**src/rtl/mult_div_unit.sv**
```systemverilog
// mult_div_unit: iterative HI/LO multiply/divide unit for the single-cycle
// MIPS datapath. It takes the rs/rt register-file operands and runs
// MULT/MULTU as 32 radix-2 shift-add steps and DIV/DIVU as 32 radix-2
// restoring shift-subtract steps. A final fix-up cycle applies the sign
// correction. The unit also holds the architectural HI/LO registers.
//
// Ports:
//   Clock        system clock; all state changes on its rising edge
//   Reset        asynchronous, active-high reset
//   Start        single-cycle request; only looked at while Busy=0
//   Op           000 MULTU, 001 MULT, 010 DIVU, 011 DIV, 100 MTHI, 101 MTLO, 11x no-op
//   Operand_A    rs value (multiplicand / dividend / MTHI-MTLO source)
//   Operand_B    rt value (multiplier / divisor)
//   Busy         operation in progress; the PC is stalled while high
//   Done         one-cycle pulse once Hi/Lo hold the new result
//   Div_By_Zero  qualifies Done: the divisor was zero
//   Hi, Lo       architectural HI and LO registers
module mult_div_unit #(
   parameter int WIDTH = 32,
   parameter int CNT_W = 6
) (
   input  logic             Clock,
   input  logic             Reset,
   input  logic             Start,
   input  logic [2:0]       Op,
   input  logic [WIDTH-1:0] Operand_A,
   input  logic [WIDTH-1:0] Operand_B,
   output logic             Busy,
   output logic             Done,
   output logic             Div_By_Zero,
   output logic [WIDTH-1:0] Hi,
   output logic [WIDTH-1:0] Lo
);

   localparam logic [2:0] OP_MTHI = 3'b100;
   localparam logic [2:0] OP_MTLO = 3'b101;

   typedef enum logic [1:0] {IDLE, CALC, FIX, DONE} state_t;

   state_t           state, next_state;
   logic [CNT_W-1:0] count;
   logic [WIDTH:0]   acc;
   logic [WIDTH-1:0] quo;
   logic [WIDTH-1:0] opb;
   logic             is_div;
   logic             neg_main;
   logic             neg_rem;
   logic             div_by_zero_q;
   logic [WIDTH-1:0] hi_q, lo_q;

   logic             accept, is_mul_req, is_div_req, zero_div_req, long_req;
   logic             a_neg, b_neg;
   logic [WIDTH-1:0] a_mag, b_mag;
   logic [WIDTH:0]   mul_sum, div_shift, div_diff;
   logic [2*WIDTH-1:0] prod, prod_fixed;
   logic [WIDTH-1:0] quo_fixed, rem_fixed;

   // A request is accepted whenever the unit is not busy, which includes
   // the single DONE cycle so back-to-back operations lose no cycle.
   assign accept       = Start && ((state == IDLE) || (state == DONE));
   assign is_mul_req   = (Op[2:1] == 2'b00);
   assign is_div_req   = (Op[2:1] == 2'b01);
   assign zero_div_req = accept && is_div_req && (Operand_B == '0);
   assign long_req     = accept && (is_mul_req || (is_div_req && (Operand_B != '0)));

   // Signed ops run on magnitudes. -0x80000000 is 0x80000000 as an unsigned
   // magnitude, so the most negative value needs no special case.
   assign a_neg = Op[0] && Operand_A[WIDTH-1];
   assign b_neg = Op[0] && Operand_B[WIDTH-1];
   assign a_mag = a_neg ? -Operand_A : Operand_A;
   assign b_mag = b_neg ? -Operand_B : Operand_B;

   // Multiply step: {acc, quo} is the product register and quo[0] is the
   // current multiplier bit. The extra acc bit keeps the add carry before
   // the shift.
   assign mul_sum = acc + (quo[0] ? {1'b0, opb} : '0);

   // Divide step: acc is the partial remainder and quo shifts the dividend
   // out and the quotient in. A set top bit of the difference means the
   // trial subtraction went negative, so the shifted value is kept.
   assign div_shift = {acc[WIDTH-1:0], quo[WIDTH-1]};
   assign div_diff  = div_shift - {1'b0, opb};

   // Sign fix-up applied in FIX. The remainder follows the dividend sign.
   assign prod       = {acc[WIDTH-1:0], quo};
   assign prod_fixed = neg_main ? -prod : prod;
   assign quo_fixed  = neg_main ? -quo : quo;
   assign rem_fixed  = neg_rem ? -acc[WIDTH-1:0] : acc[WIDTH-1:0];

   // State register.
   always_ff @(posedge Clock or posedge Reset) begin
      if (Reset)
         state <= IDLE;
      else
         state <= next_state;
   end

   // Next-state logic. A zero divisor skips the iteration and goes straight
   // to DONE, so Busy never rises for that case.
   always_comb begin
      next_state = state;
      case (state)
         IDLE, DONE: begin
            next_state = IDLE;
            if (long_req)
               next_state = CALC;
            else if (zero_div_req)
               next_state = DONE;
         end
         CALC:    if (count == CNT_W'(WIDTH - 1)) next_state = FIX;
         FIX:     next_state = DONE;
         default: next_state = IDLE;
      endcase
   end

   // Iteration datapath: load the operands on acceptance, then run one
   // radix-2 step per CALC cycle.
   always_ff @(posedge Clock or posedge Reset) begin
      if (Reset) begin
         count    <= '0;
         acc      <= '0;
         quo      <= '0;
         opb      <= '0;
         is_div   <= 1'b0;
         neg_main <= 1'b0;
         neg_rem  <= 1'b0;
      end else if (long_req) begin
         count    <= '0;
         acc      <= '0;
         quo      <= a_mag;
         opb      <= b_mag;
         is_div   <= is_div_req;
         neg_main <= a_neg ^ b_neg;
         neg_rem  <= a_neg;
      end else if (state == CALC) begin
         count <= count + 1'b1;
         if (is_div) begin
            if (!div_diff[WIDTH]) begin
               acc <= div_diff;
               quo <= {quo[WIDTH-2:0], 1'b1};
            end else begin
               acc <= div_shift;
               quo <= {quo[WIDTH-2:0], 1'b0};
            end
         end else begin
            acc <= {1'b0, mul_sum[WIDTH:1]};
            quo <= {mul_sum[0], quo[WIDTH-1:1]};
         end
      end
   end

   // HI/LO change only at FIX or on a move-to. On a zero divisor they hold.
   always_ff @(posedge Clock or posedge Reset) begin
      if (Reset) begin
         hi_q <= '0;
         lo_q <= '0;
      end else if (state == FIX) begin
         if (is_div) begin
            hi_q <= rem_fixed;
            lo_q <= quo_fixed;
         end else begin
            {hi_q, lo_q} <= prod_fixed;
         end
      end else if (accept && (Op == OP_MTHI)) begin
         hi_q <= Operand_A;
      end else if (accept && (Op == OP_MTLO)) begin
         lo_q <= Operand_A;
      end
   end

   // The divide-by-zero flag is re-evaluated on every accept opportunity.
   // A non-zero-divisor start from DONE therefore clears it together with
   // Done.
   always_ff @(posedge Clock or posedge Reset) begin
      if (Reset)
         div_by_zero_q <= 1'b0;
      else if ((state == IDLE) || (state == DONE))
         div_by_zero_q <= zero_div_req;
   end

   assign Busy        = (state == CALC) || (state == FIX);
   assign Done        = (state == DONE);
   assign Div_By_Zero = div_by_zero_q;
   assign Hi          = hi_q;
   assign Lo          = lo_q;

endmodule

```
**config.mk**
```make
export PLATFORM = ihp-sg13g2
export DESIGN_NAME = mult_div_unit
export DESIGN_NICKNAME = d
export VERILOG_FILES = /design/src/rtl/mult_div_unit.sv
export SDC_FILE = /design/constraint.sdc
export NUM_CORES = 1
export LEC_CHECK = 0
export BUFFER_PORTS_ARGS = -buffer_cell sg13g2_buf_2
export CORE_MARGIN = 20
export CORE_UTILIZATION = 35
export CTS_CLUSTER_SIZE = 5
export DETAILED_ROUTE_END_ITERATION = 6
export GPL_TIMING_DRIVEN = 0
export REMOVE_ABC_BUFFERS = 1
export SLEW_MARGIN = 20
export SYNTH_ARGS = -nofsm -noshare
export SYNTH_HDL_FRONTEND = slang
export SYNTH_SLANG_ARGS = --single-unit
```
**constraint.sdc**
```tcl
create_clock -name Clock -period 7.3 [get_ports Clock]
set_clock_uncertainty 0.05 [all_clocks]
set_input_delay 0.365 -clock Clock [delete_from_list [all_inputs] [get_ports Clock]]
set_output_delay 0.365 -clock Clock [all_outputs]
set_load 0.005 [all_outputs]
```
==> impl_metrics.xml, run 1 <==
<?xml version="1.0" encoding="UTF-8"?>
<metrics>
  <group name="placement">
    <metric name="globalplace.congestion" unit="">0.4936</metric>
    <metric name="post-place-cells" unit="">2221</metric>
    <metric name="dp_worst_setup_slack" unit="ns">3.345</metric>
    <metric name="place.detailed.hpwl" unit="um">57280</metric>
    <metric name="io_buffers" unit="">136</metric>
    <metric name="placement.cell_area" unit="mm^2">0.02827</metric>
  </group>
  <group name="die">
    <metric name="initial_core_util" unit="%">35.71</metric>
    <metric name="die-area" unit="mm^2">0.1031</metric>
    <metric name="core_region_area" unit="mm^2">0.07748</metric>
    <metric name="fp.dieW" unit="um">321.2</metric>
    <metric name="num_rows" unit="">73</metric>
    <metric name="floorplan.die.height" unit="um">321.2</metric>
    <metric name="io_pins" unit="">137</metric>
    <metric name="tapcell.inserted" unit="">0</metric>
  </group>
  <group name="grt">
    <metric name="grt_pass1_vias" unit="">15060</metric>
    <metric name="gr-total-overflow" unit="">0</metric>
    <metric name="largest_net_degree_at_the_start_of_global_routing" unit="">17</metric>
    <metric name="grt_pass1_wl" unit="um">106300</metric>
    <metric name="antenna_found_initial" unit="">0</metric>
    <metric name="globalRouteTotalUtil" unit="%">8.776</metric>
  </group>
  <group name="timing">
    <metric name="worstMarginPinSlew" unit="ns">0.6156</metric>
    <metric name="setup_violations" unit="">0</metric>
    <metric name="drv_fanout" unit="">1</metric>
    <metric name="timing.fmax" unit="GHz">0.2486</metric>
    <metric name="tns" unit="ns">0</metric>
    <metric name="final.setup.worst_slack" unit="ns">3.277</metric>
    <metric name="period_needed" unit="ns">4.023</metric>
    <metric name="final-hold-violation-count" unit="">0</metric>
    <metric name="finalMaxSlewViolations" unit="">0</metric>
    <metric name="fin_crit_sh" unit="%">55.11</metric>
    <metric name="grt_setup_unrepaired" unit="">no</metric>
    <metric name="worst_slew_margin_rel" unit="%">75.45</metric>
    <metric name="hold_ws" unit="ns">0.2154</metric>
  </group>
  <group name="cells_and_area">
    <metric name="final_area" unit="mm^2">0.03056</metric>
    <metric name="finalNonFillerCells" unit="">2283</metric>
    <metric name="final_layout_size_suffix_gt1_share" unit="%">8.673</metric>
    <metric name="area_delta_synth_final" unit="%">10.47</metric>
    <metric name="fill_cells" unit="">4949</metric>
    <metric name="num_antenna_cells" unit="">0</metric>
    <metric name="fin_nets" unit="">2342</metric>
  </group>
  <group name="synth">
    <metric name="syn-cell-area" unit="mm^2">0.02767</metric>
    <metric name="yosysSeqAreaShare" unit="%">30.64</metric>
    <metric name="synthesis.instances" unit="">2125</metric>
    <metric name="synth.lib_cells_used.distinct" unit="">33</metric>
    <metric name="avgSynthCellArea" unit="um^2">13.02</metric>
    <metric name="yosysWarningCount" unit="">1</metric>
    <metric name="synth.ff_latch_count" unit="">173</metric>
  </group>
  <group name="worst_hold_path">
    <metric name="timing.hold.worst.class" unit="">in -&gt; reg</metric>
  </group>
  <group name="cts">
    <metric name="cts_max_path_bufs" unit="">3</metric>
    <metric name="cts_buffers" unit="">49</metric>
    <metric name="worst_path_clk_slew" unit="ns">0.02</metric>
    <metric name="clock_sinks" unit="">173</metric>
    <metric name="cts.repair.resized" unit="">0</metric>
    <metric name="postCtsSetupRepairBufs" unit="">0</metric>
    <metric name="htree_levels" unit="">5</metric>
    <metric name="cts-root-buf" unit="">sg13g2_buf_16</metric>
    <metric name="tritoncts" unit="">built</metric>
    <metric name="ctsHoldBuffers" unit="">0</metric>
    <metric name="worst_skew_pair.late_latency" unit="ns">0.29</metric>
  </group>
  <group name="route">
    <metric name="via_count" unit="">15390</metric>
    <metric name="firstDrtPassIters" unit="">5</metric>
    <metric name="drt_drc_violations_left" unit="">0</metric>
    <metric name="drt-total-wl" unit="um">70840</metric>
    <metric name="drt.antenna.violating_nets" unit="">0</metric>
    <metric name="route.detailed.wl_per_inst" unit="um">31.03</metric>
    <metric name="drt_iter0_markers" unit="">1083</metric>
    <metric name="routed_via_density" unit="">6.742</metric>
  </group>
  <group name="setup_path">
    <metric name="worst_setup_path_start_kind" unit="">flop</metric>
    <metric name="arrival" unit="ns">4.13</metric>
    <metric name="worst-setup-path-type" unit="">reg -&gt; reg</metric>
    <metric name="cp.required" unit="ns">7.41</metric>
    <metric name="critical_path.reg2reg.startpoint" unit="">acc[4]</metric>
    <metric name="path_max_fanout" unit="">8</metric>
    <metric name="worst_setup_path_end_kind" unit="">flop</metric>
    <metric name="reg2reg_setup_slack" unit="ns">3.28</metric>
    <metric name="cp-endpoint" unit="">acc[7]</metric>
    <metric name="worst_setup_path_startpoint" unit="">acc[4]</metric>
    <metric name="worstReg2RegEnd" unit="">acc[7]</metric>
    <metric name="worst_r2r_path_depth" unit="">19</metric>
  </group>
  <group name="pwr">
    <metric name="cell_leakage_power" unit="nW">3094</metric>
    <metric name="max-vdd-ir-drop" unit="uV">11150</metric>
    <metric name="power_per_cell_area" unit="mW/mm^2">215.9</metric>
  </group>
  <group name="status">
    <metric name="status" unit="">finished, violations left</metric>
    <metric name="violations" unit="">max-fanout violations</metric>
  </group>
  <group name="run">
    <metric name="drv_cap" unit="">0</metric>
  </group>
</metrics>
[sequential cells by signal, summed over array words and instances, names as in the netlist]
register / cells
is_div: 1
Lo: 32
Hi: 32
neg_main: 1
neg_rem: 1
Div_By_Zero: 1
count: 6
opb: 32
state: 2
acc: 33
quo: 32
[placed cells by master (no fill, tap or decap)]
cell,synthesis,final
sg13g2_a21o_1,21,21
sg13g2_a21oi_1,102,102
sg13g2_a221oi_1,39,39
sg13g2_a22oi_1,63,63
sg13g2_and2_1,28,28
sg13g2_and3_1,6,6
sg13g2_and4_1,4,4
sg13g2_buf_1,210,247
sg13g2_buf_16,0,49
sg13g2_buf_2,50,136
sg13g2_dfrbpq_1,173,173
sg13g2_inv_1,79,92
sg13g2_mux2_1,74,74
sg13g2_nand2_1,254,254
sg13g2_nand2b_1,58,58
sg13g2_nand2b_2,2,2
sg13g2_nand3_1,46,46
sg13g2_nand3b_1,5,5
sg13g2_nand4_1,14,14
sg13g2_nor2_1,181,181
sg13g2_nor2_2,3,3
sg13g2_nor2b_1,28,28
sg13g2_nor3_1,49,49
sg13g2_nor3_2,2,2
sg13g2_nor4_1,25,25
sg13g2_nor4_2,6,6
sg13g2_o21ai_1,283,283
sg13g2_or2_1,28,28
sg13g2_or3_1,10,10
sg13g2_or4_1,11,11
sg13g2_xnor2_1,171,171
sg13g2_xor2_1,73,73
[how the worst min path moves through the flow]
stage | cells after the start | to | slack [ns] | start
6_report | 3 | is_div | 0.22 | Op[1]
5_1_grt | 3 | is_div | 0.19 | Op[1]
4_1_cts | 3 | is_div | 0.19 | Op[1]
3_5_place_dp | 2 | neg_rem | 0.25 | neg_rem
3_3_place_gp | 2 | neg_rem | 0.23 | neg_rem
2_1_floorplan | 2 | neg_rem | 0.22 | neg_rem
[cells by family after synthesis]
group,after synthesis,share of synthesized area [%]
simple gates,760,23.28
xor+xnor,244,12.80
compound gates,508,18.11
mux,74,4.854
buf+inv,366,10.32
flops,173,30.64
[worst max-delay path: stages, from the launching register on]
cell             delay [ns]
sg13g2_dfrbpq_1        0.17
sg13g2_buf_1           0.15
sg13g2_buf_1           0.21
sg13g2_nor2b_1         0.26
sg13g2_nor2_1          0.09
sg13g2_a221oi_1        0.19
sg13g2_nand4_1         0.24
sg13g2_nand4_1         0.16
sg13g2_a21oi_1         0.18
sg13g2_o21ai_1         0.18
sg13g2_a221oi_1        0.12
sg13g2_nand3b_1        0.18
sg13g2_a221oi_1        0.53
sg13g2_or3_1           0.24
sg13g2_buf_1           0.14
sg13g2_buf_1           0.24
sg13g2_buf_1           0.25
sg13g2_nor2_1          0.10
sg13g2_xnor2_1         0.11
sg13g2_o21ai_1         0.10
[report_power, final]
part | internal, mW | switching (mW) | total, mW
registers | 1.90 | 0.248 | 2.14
logic | 1.23 | 1.85 | 3.08
clock network | 0.978 | 0.392 | 1.37
total | 4.11 | 2.49 | 6.60
[per-layer routing]
| metal | wire length, um | share of wire (%) | track usage, % |
|---|---|---|---|
| Metal3 | 33010 | 47 | 14.58 |
| Metal2 | 32870 | 46 | 20.52 |
| Metal5 | 73 | 0.10 | 0 |
| Metal4 | 4886 | 6.9 | 0.6518 |
[per-stage QoR]
step                      power [mW]  utilization (%)
after global placement         4.968            34.17
final                          6.599            39.44
after floorplan                4.157                -
after CTS                      6.564            39.44
after global routing           6.986            39.44
after detailed placement       5.175            36.48
[synthesized netlist by cell type, drive strengths merged]
library cell	count	area share [%]
buf	287	8.8
o21ai	283	9.3
nand2	254	6.7
nor2	184	4.9
dfrbpq	173	31
xnor2	171	9.0
a21oi	102	3.3
inv	79	1.6
mux2	74	4.9
xor2	73	3.8
a22oi	63	2.5
nand2b	60	2.0
nor3	51	1.7
nand3	46	1.5
a221oi	39	2.0
nor4	31	1.5
and2	28	0.92
nor2b	28	0.92
or2	28	0.92
a21o	21	0.96
nand4	14	0.55
or4	11	0.58
or3	10	0.46
and3	6	0.28
nand3b	5	0.23
and4	4	0.21
[area by class of cell]
| type | instances | area [um^2] | area share [%] |
|---|---|---|---|
| multi-input cells | 1586 | 16340 | 53.46 |
| flip-flops and latches | 173 | 8475 | 27.73 |
| repair buffers | 383 | 3026 | 9.903 |
| clock buffers | 49 | 2223 | 7.273 |
| inverters | 79 | 430.0 | 1.407 |
| clock inverters | 13 | 70.76 | 0.2315 |
No activity file was read; power rests on OpenSTA's default activity.
==> run 2, diff against run 1 <==
Clock period 7.3 ns to 4 ns, I/O delays scaled along.
==> run 2 against run 1 <==
The run still ends with max-fanout violations unresolved. Combinational power rose by 83%. Utilization barely moved. Cell count rose by 0.18%. Sequential share of layout area about the same. Worst hold slack lost 0.17 ns. Wire length is 0.10% higher. Maximum frequency up 8.6%. Cell area rose by 0.10%. Non-clock buffer count rose by 4. Sequential power grew 83%. Critical path depth did not move. Critical path type unchanged. Critical endpoint unchanged.
==> impl_metrics.xml, run 2 (synthesized netlist as in run 1, its figures left out) <==
<?xml version="1.0" encoding="UTF-8"?>
<metrics>
  <group name="status">
    <metric name="status" unit="">finished, violations left</metric>
    <metric name="violations" unit="">max-fanout violations</metric>
  </group>
  <group name="placement">
    <metric name="globalplace.congestion" unit="">0.4936</metric>
    <metric name="post-place-cells" unit="">2221</metric>
    <metric name="place.detailed.hpwl" unit="um">57280</metric>
    <metric name="io_buffers" unit="">136</metric>
    <metric name="placement.cell_area" unit="mm^2">0.02827</metric>
    <metric name="dp_worst_setup_slack" unit="ns">0.04498</metric>
  </group>
  <group name="die">
    <metric name="tapcell.inserted" unit="">0</metric>
    <metric name="initial_core_util" unit="%">35.71</metric>
    <metric name="fp.dieW" unit="um">321.2</metric>
    <metric name="floorplan.die.height" unit="um">321.2</metric>
    <metric name="core_region_area" unit="mm^2">0.07748</metric>
    <metric name="io_pins" unit="">137</metric>
    <metric name="die-area" unit="mm^2">0.1031</metric>
    <metric name="num_rows" unit="">73</metric>
  </group>
  <group name="pwr">
    <metric name="pwr-share-clk" unit="%">20.7</metric>
    <metric name="power_switching" unit="mW">4.550</metric>
    <metric name="int_pwr" unit="mW">7.501</metric>
    <metric name="combinationalPowerShare" unit="%">46.8</metric>
    <metric name="total_power" unit="mW">12.05</metric>
    <metric name="switching_share" unit="%">37.75</metric>
    <metric name="cell_leakage_power" unit="nW">3092</metric>
    <metric name="share_seq_of_total_power" unit="%">32.5</metric>
    <metric name="max-vdd-ir-drop" unit="uV">20360</metric>
    <metric name="power_per_cell_area" unit="mW/mm^2">394.0</metric>
  </group>
  <group name="timing">
    <metric name="finalMaxSlewViolations" unit="">0</metric>
    <metric name="setup_violations" unit="">0</metric>
    <metric name="final-hold-violation-count" unit="">0</metric>
    <metric name="hold_ws" unit="ns">0.04968</metric>
    <metric name="timing.fmax" unit="GHz">0.2699</metric>
    <metric name="tns" unit="ns">0</metric>
    <metric name="final.setup.worst_slack" unit="ns">0.2955</metric>
    <metric name="worstMarginPinSlew" unit="ns">0.4703</metric>
    <metric name="worst_slew_margin_rel" unit="%">81.24</metric>
    <metric name="drv_fanout" unit="">1</metric>
    <metric name="period_needed" unit="ns">3.704</metric>
    <metric name="fin_crit_sh" unit="%">92.61</metric>
    <metric name="grt_setup_unrepaired" unit="">no</metric>
  </group>
  <group name="grt">
    <metric name="largest_net_degree_at_the_start_of_global_routing" unit="">17</metric>
    <metric name="grt_pass1_vias" unit="">15060</metric>
    <metric name="gr-total-overflow" unit="">0</metric>
    <metric name="grt_pass1_wl" unit="um">106300</metric>
    <metric name="antenna_found_initial" unit="">0</metric>
    <metric name="globalRouteTotalUtil" unit="%">8.776</metric>
  </group>
  <group name="cells_and_area">
    <metric name="final_area" unit="mm^2">0.03059</metric>
    <metric name="finalNonFillerCells" unit="">2287</metric>
    <metric name="largest_reg_flops" unit="">33</metric>
    <metric name="fill_cells" unit="">4948</metric>
    <metric name="final_layout_size_suffix_gt1_share" unit="%">8.701</metric>
    <metric name="register_name_with_the_most_flops" unit="">acc</metric>
    <metric name="most-common-layout-cells" unit="">sg13g2_o21ai_1 (283), sg13g2_nand2_1 (254), sg13g2_buf_1 (250), sg13g2_nor2_1 (181), sg13g2_dfrbpq_1 (173)</metric>
    <metric name="num_antenna_cells" unit="">0</metric>
    <metric name="area_delta_synth_final" unit="%">10.58</metric>
    <metric name="layout.cells.most_common" unit="">sg13g2_o21ai_1</metric>
    <metric name="fin_nets" unit="">2346</metric>
    <metric name="final_util" unit="%">39.48</metric>
  </group>
  <group name="setup_path">
    <metric name="critPathMostFrequentCell" unit="">sg13g2_buf_1</metric>
    <metric name="critical_path.cell_chain" unit="">buf_1 -&gt; buf_1 -&gt; nor2b_1 -&gt; nor2_1 -&gt; a221oi_1 -&gt; nand4_1 -&gt; nand4_1 -&gt; a21oi_1 -&gt; a21oi_1 -&gt; a221oi_1 -&gt; nand3b_1 -&gt; a221oi_1 -&gt; or3_1 -&gt; buf_1 -&gt; buf_1 -&gt; buf_1 -&gt; nor2_1 -&gt; xnor2_1 -&gt; o21ai_1</metric>
    <metric name="worst_setup_path_end_kind" unit="">flop</metric>
    <metric name="cpLargestDelayFamily" unit="">simple AND/OR/NAND/NOR gates</metric>
    <metric name="reg2reg_setup_slack" unit="ns">0.30</metric>
    <metric name="arrival" unit="ns">3.81</metric>
    <metric name="critical_path.n_buffers_inverters" unit="">5</metric>
    <metric name="cp.required" unit="ns">4.11</metric>
    <metric name="cp_slowest_stage_delay" unit="ns">0.27</metric>
    <metric name="cpMaxStageDelayCell" unit="">sg13g2_a221oi_1</metric>
    <metric name="worst_setup_path_start_kind" unit="">flop</metric>
    <metric name="path_max_fanout" unit="">8</metric>
    <metric name="worst-setup-path-type" unit="">reg -&gt; reg</metric>
  </group>
  <group name="route">
    <metric name="routed_via_density" unit="">6.708</metric>
    <metric name="firstDrtPassIters" unit="">5</metric>
    <metric name="route.detailed.wl_per_inst" unit="um">31.01</metric>
    <metric name="drt-total-wl" unit="um">70910</metric>
    <metric name="drt_iter0_markers" unit="">1144</metric>
    <metric name="drt_drc_violations_left" unit="">0</metric>
    <metric name="via_count" unit="">15340</metric>
    <metric name="drt.antenna.violating_nets" unit="">0</metric>
  </group>
  <group name="cts">
    <metric name="cts_max_path_bufs" unit="">3</metric>
    <metric name="cts.repair.resized" unit="">0</metric>
    <metric name="cts_buffers" unit="">49</metric>
    <metric name="tritoncts" unit="">built</metric>
    <metric name="postCtsSetupRepairBufs" unit="">0</metric>
    <metric name="worst_skew_pair.late_latency" unit="ns">0.30</metric>
    <metric name="worst_path_clk_slew" unit="ns">0.02</metric>
    <metric name="clock_sinks" unit="">173</metric>
    <metric name="cts-root-buf" unit="">sg13g2_buf_16</metric>
    <metric name="ctsHoldBuffers" unit="">0</metric>
    <metric name="htree_levels" unit="">5</metric>
  </group>
  <group name="run">
    <metric name="drv_cap" unit="">0</metric>
  </group>
  <group name="worst_hold_path">
    <metric name="timing.hold.worst.class" unit="">in -&gt; reg</metric>
  </group>
</metrics>
-- run 2: cell count changes in the layout (fill, tap and decap cells not counted), sizes merged --
cell  before  now
buf      432  436
-- run 2: final timing paths --
kind                               from  endpoint  depth (start not counted)
worst max-delay path             acc[4]    acc[7]                         19
worst min-delay path              Op[1]    is_div                          3
worst max register to register   acc[4]    acc[7]                         19
worst min register to register  neg_rem   neg_rem                          2
max in group asynchronous         Reset   acc[32]                          6
min in group asynchronous         Reset    opb[2]                          3
-- run 2: area by class of cell --
class / instances / area, um^2 / area share [%]
clock buffer: 49 / 2223 / 7.265
clock inverter: 13 / 70.76 / 0.2313
inverter: 79 / 430.0 / 1.406
multi-input combinational: 1586 / 16340 / 53.40
sequential: 173 / 8475 / 27.70
timing repair buffer: 387 / 3057 / 9.993
-- run 2: metal layers --
metal | GRT usage, % | up-vias | share of wire, % | routed length [um]
Metal2 | 20.52 | 7226 | 47 | 33170
Metal4 | 0.6518 | 11 | 6.5 | 4611
Metal1 | - | 7508 | - | -
Metal3 | 14.58 | 596 | 47 | 32990
Metal5 | 0 | - | 0.19 | 138
-- run 2: power by group through the flow --
stage	logic [mW]	clock network (mW)	registers, mW
after floorplan	3.45	0	4.14
after global placement	4.63	0	4.44
after detailed placement	5.52	0	3.92
after CTS	5.56	2.51	3.91
after global routing	6.20	2.59	3.98
final	5.64	2.50	3.91
-- run 2: tightest hold or removal path: cells and delay by family --
family                 cells  cell delay [ns]
buffers and inverters      1             0.08
and+or+nand+nor            1             0.04
AOI/OAI and AO/OA          1             0.04
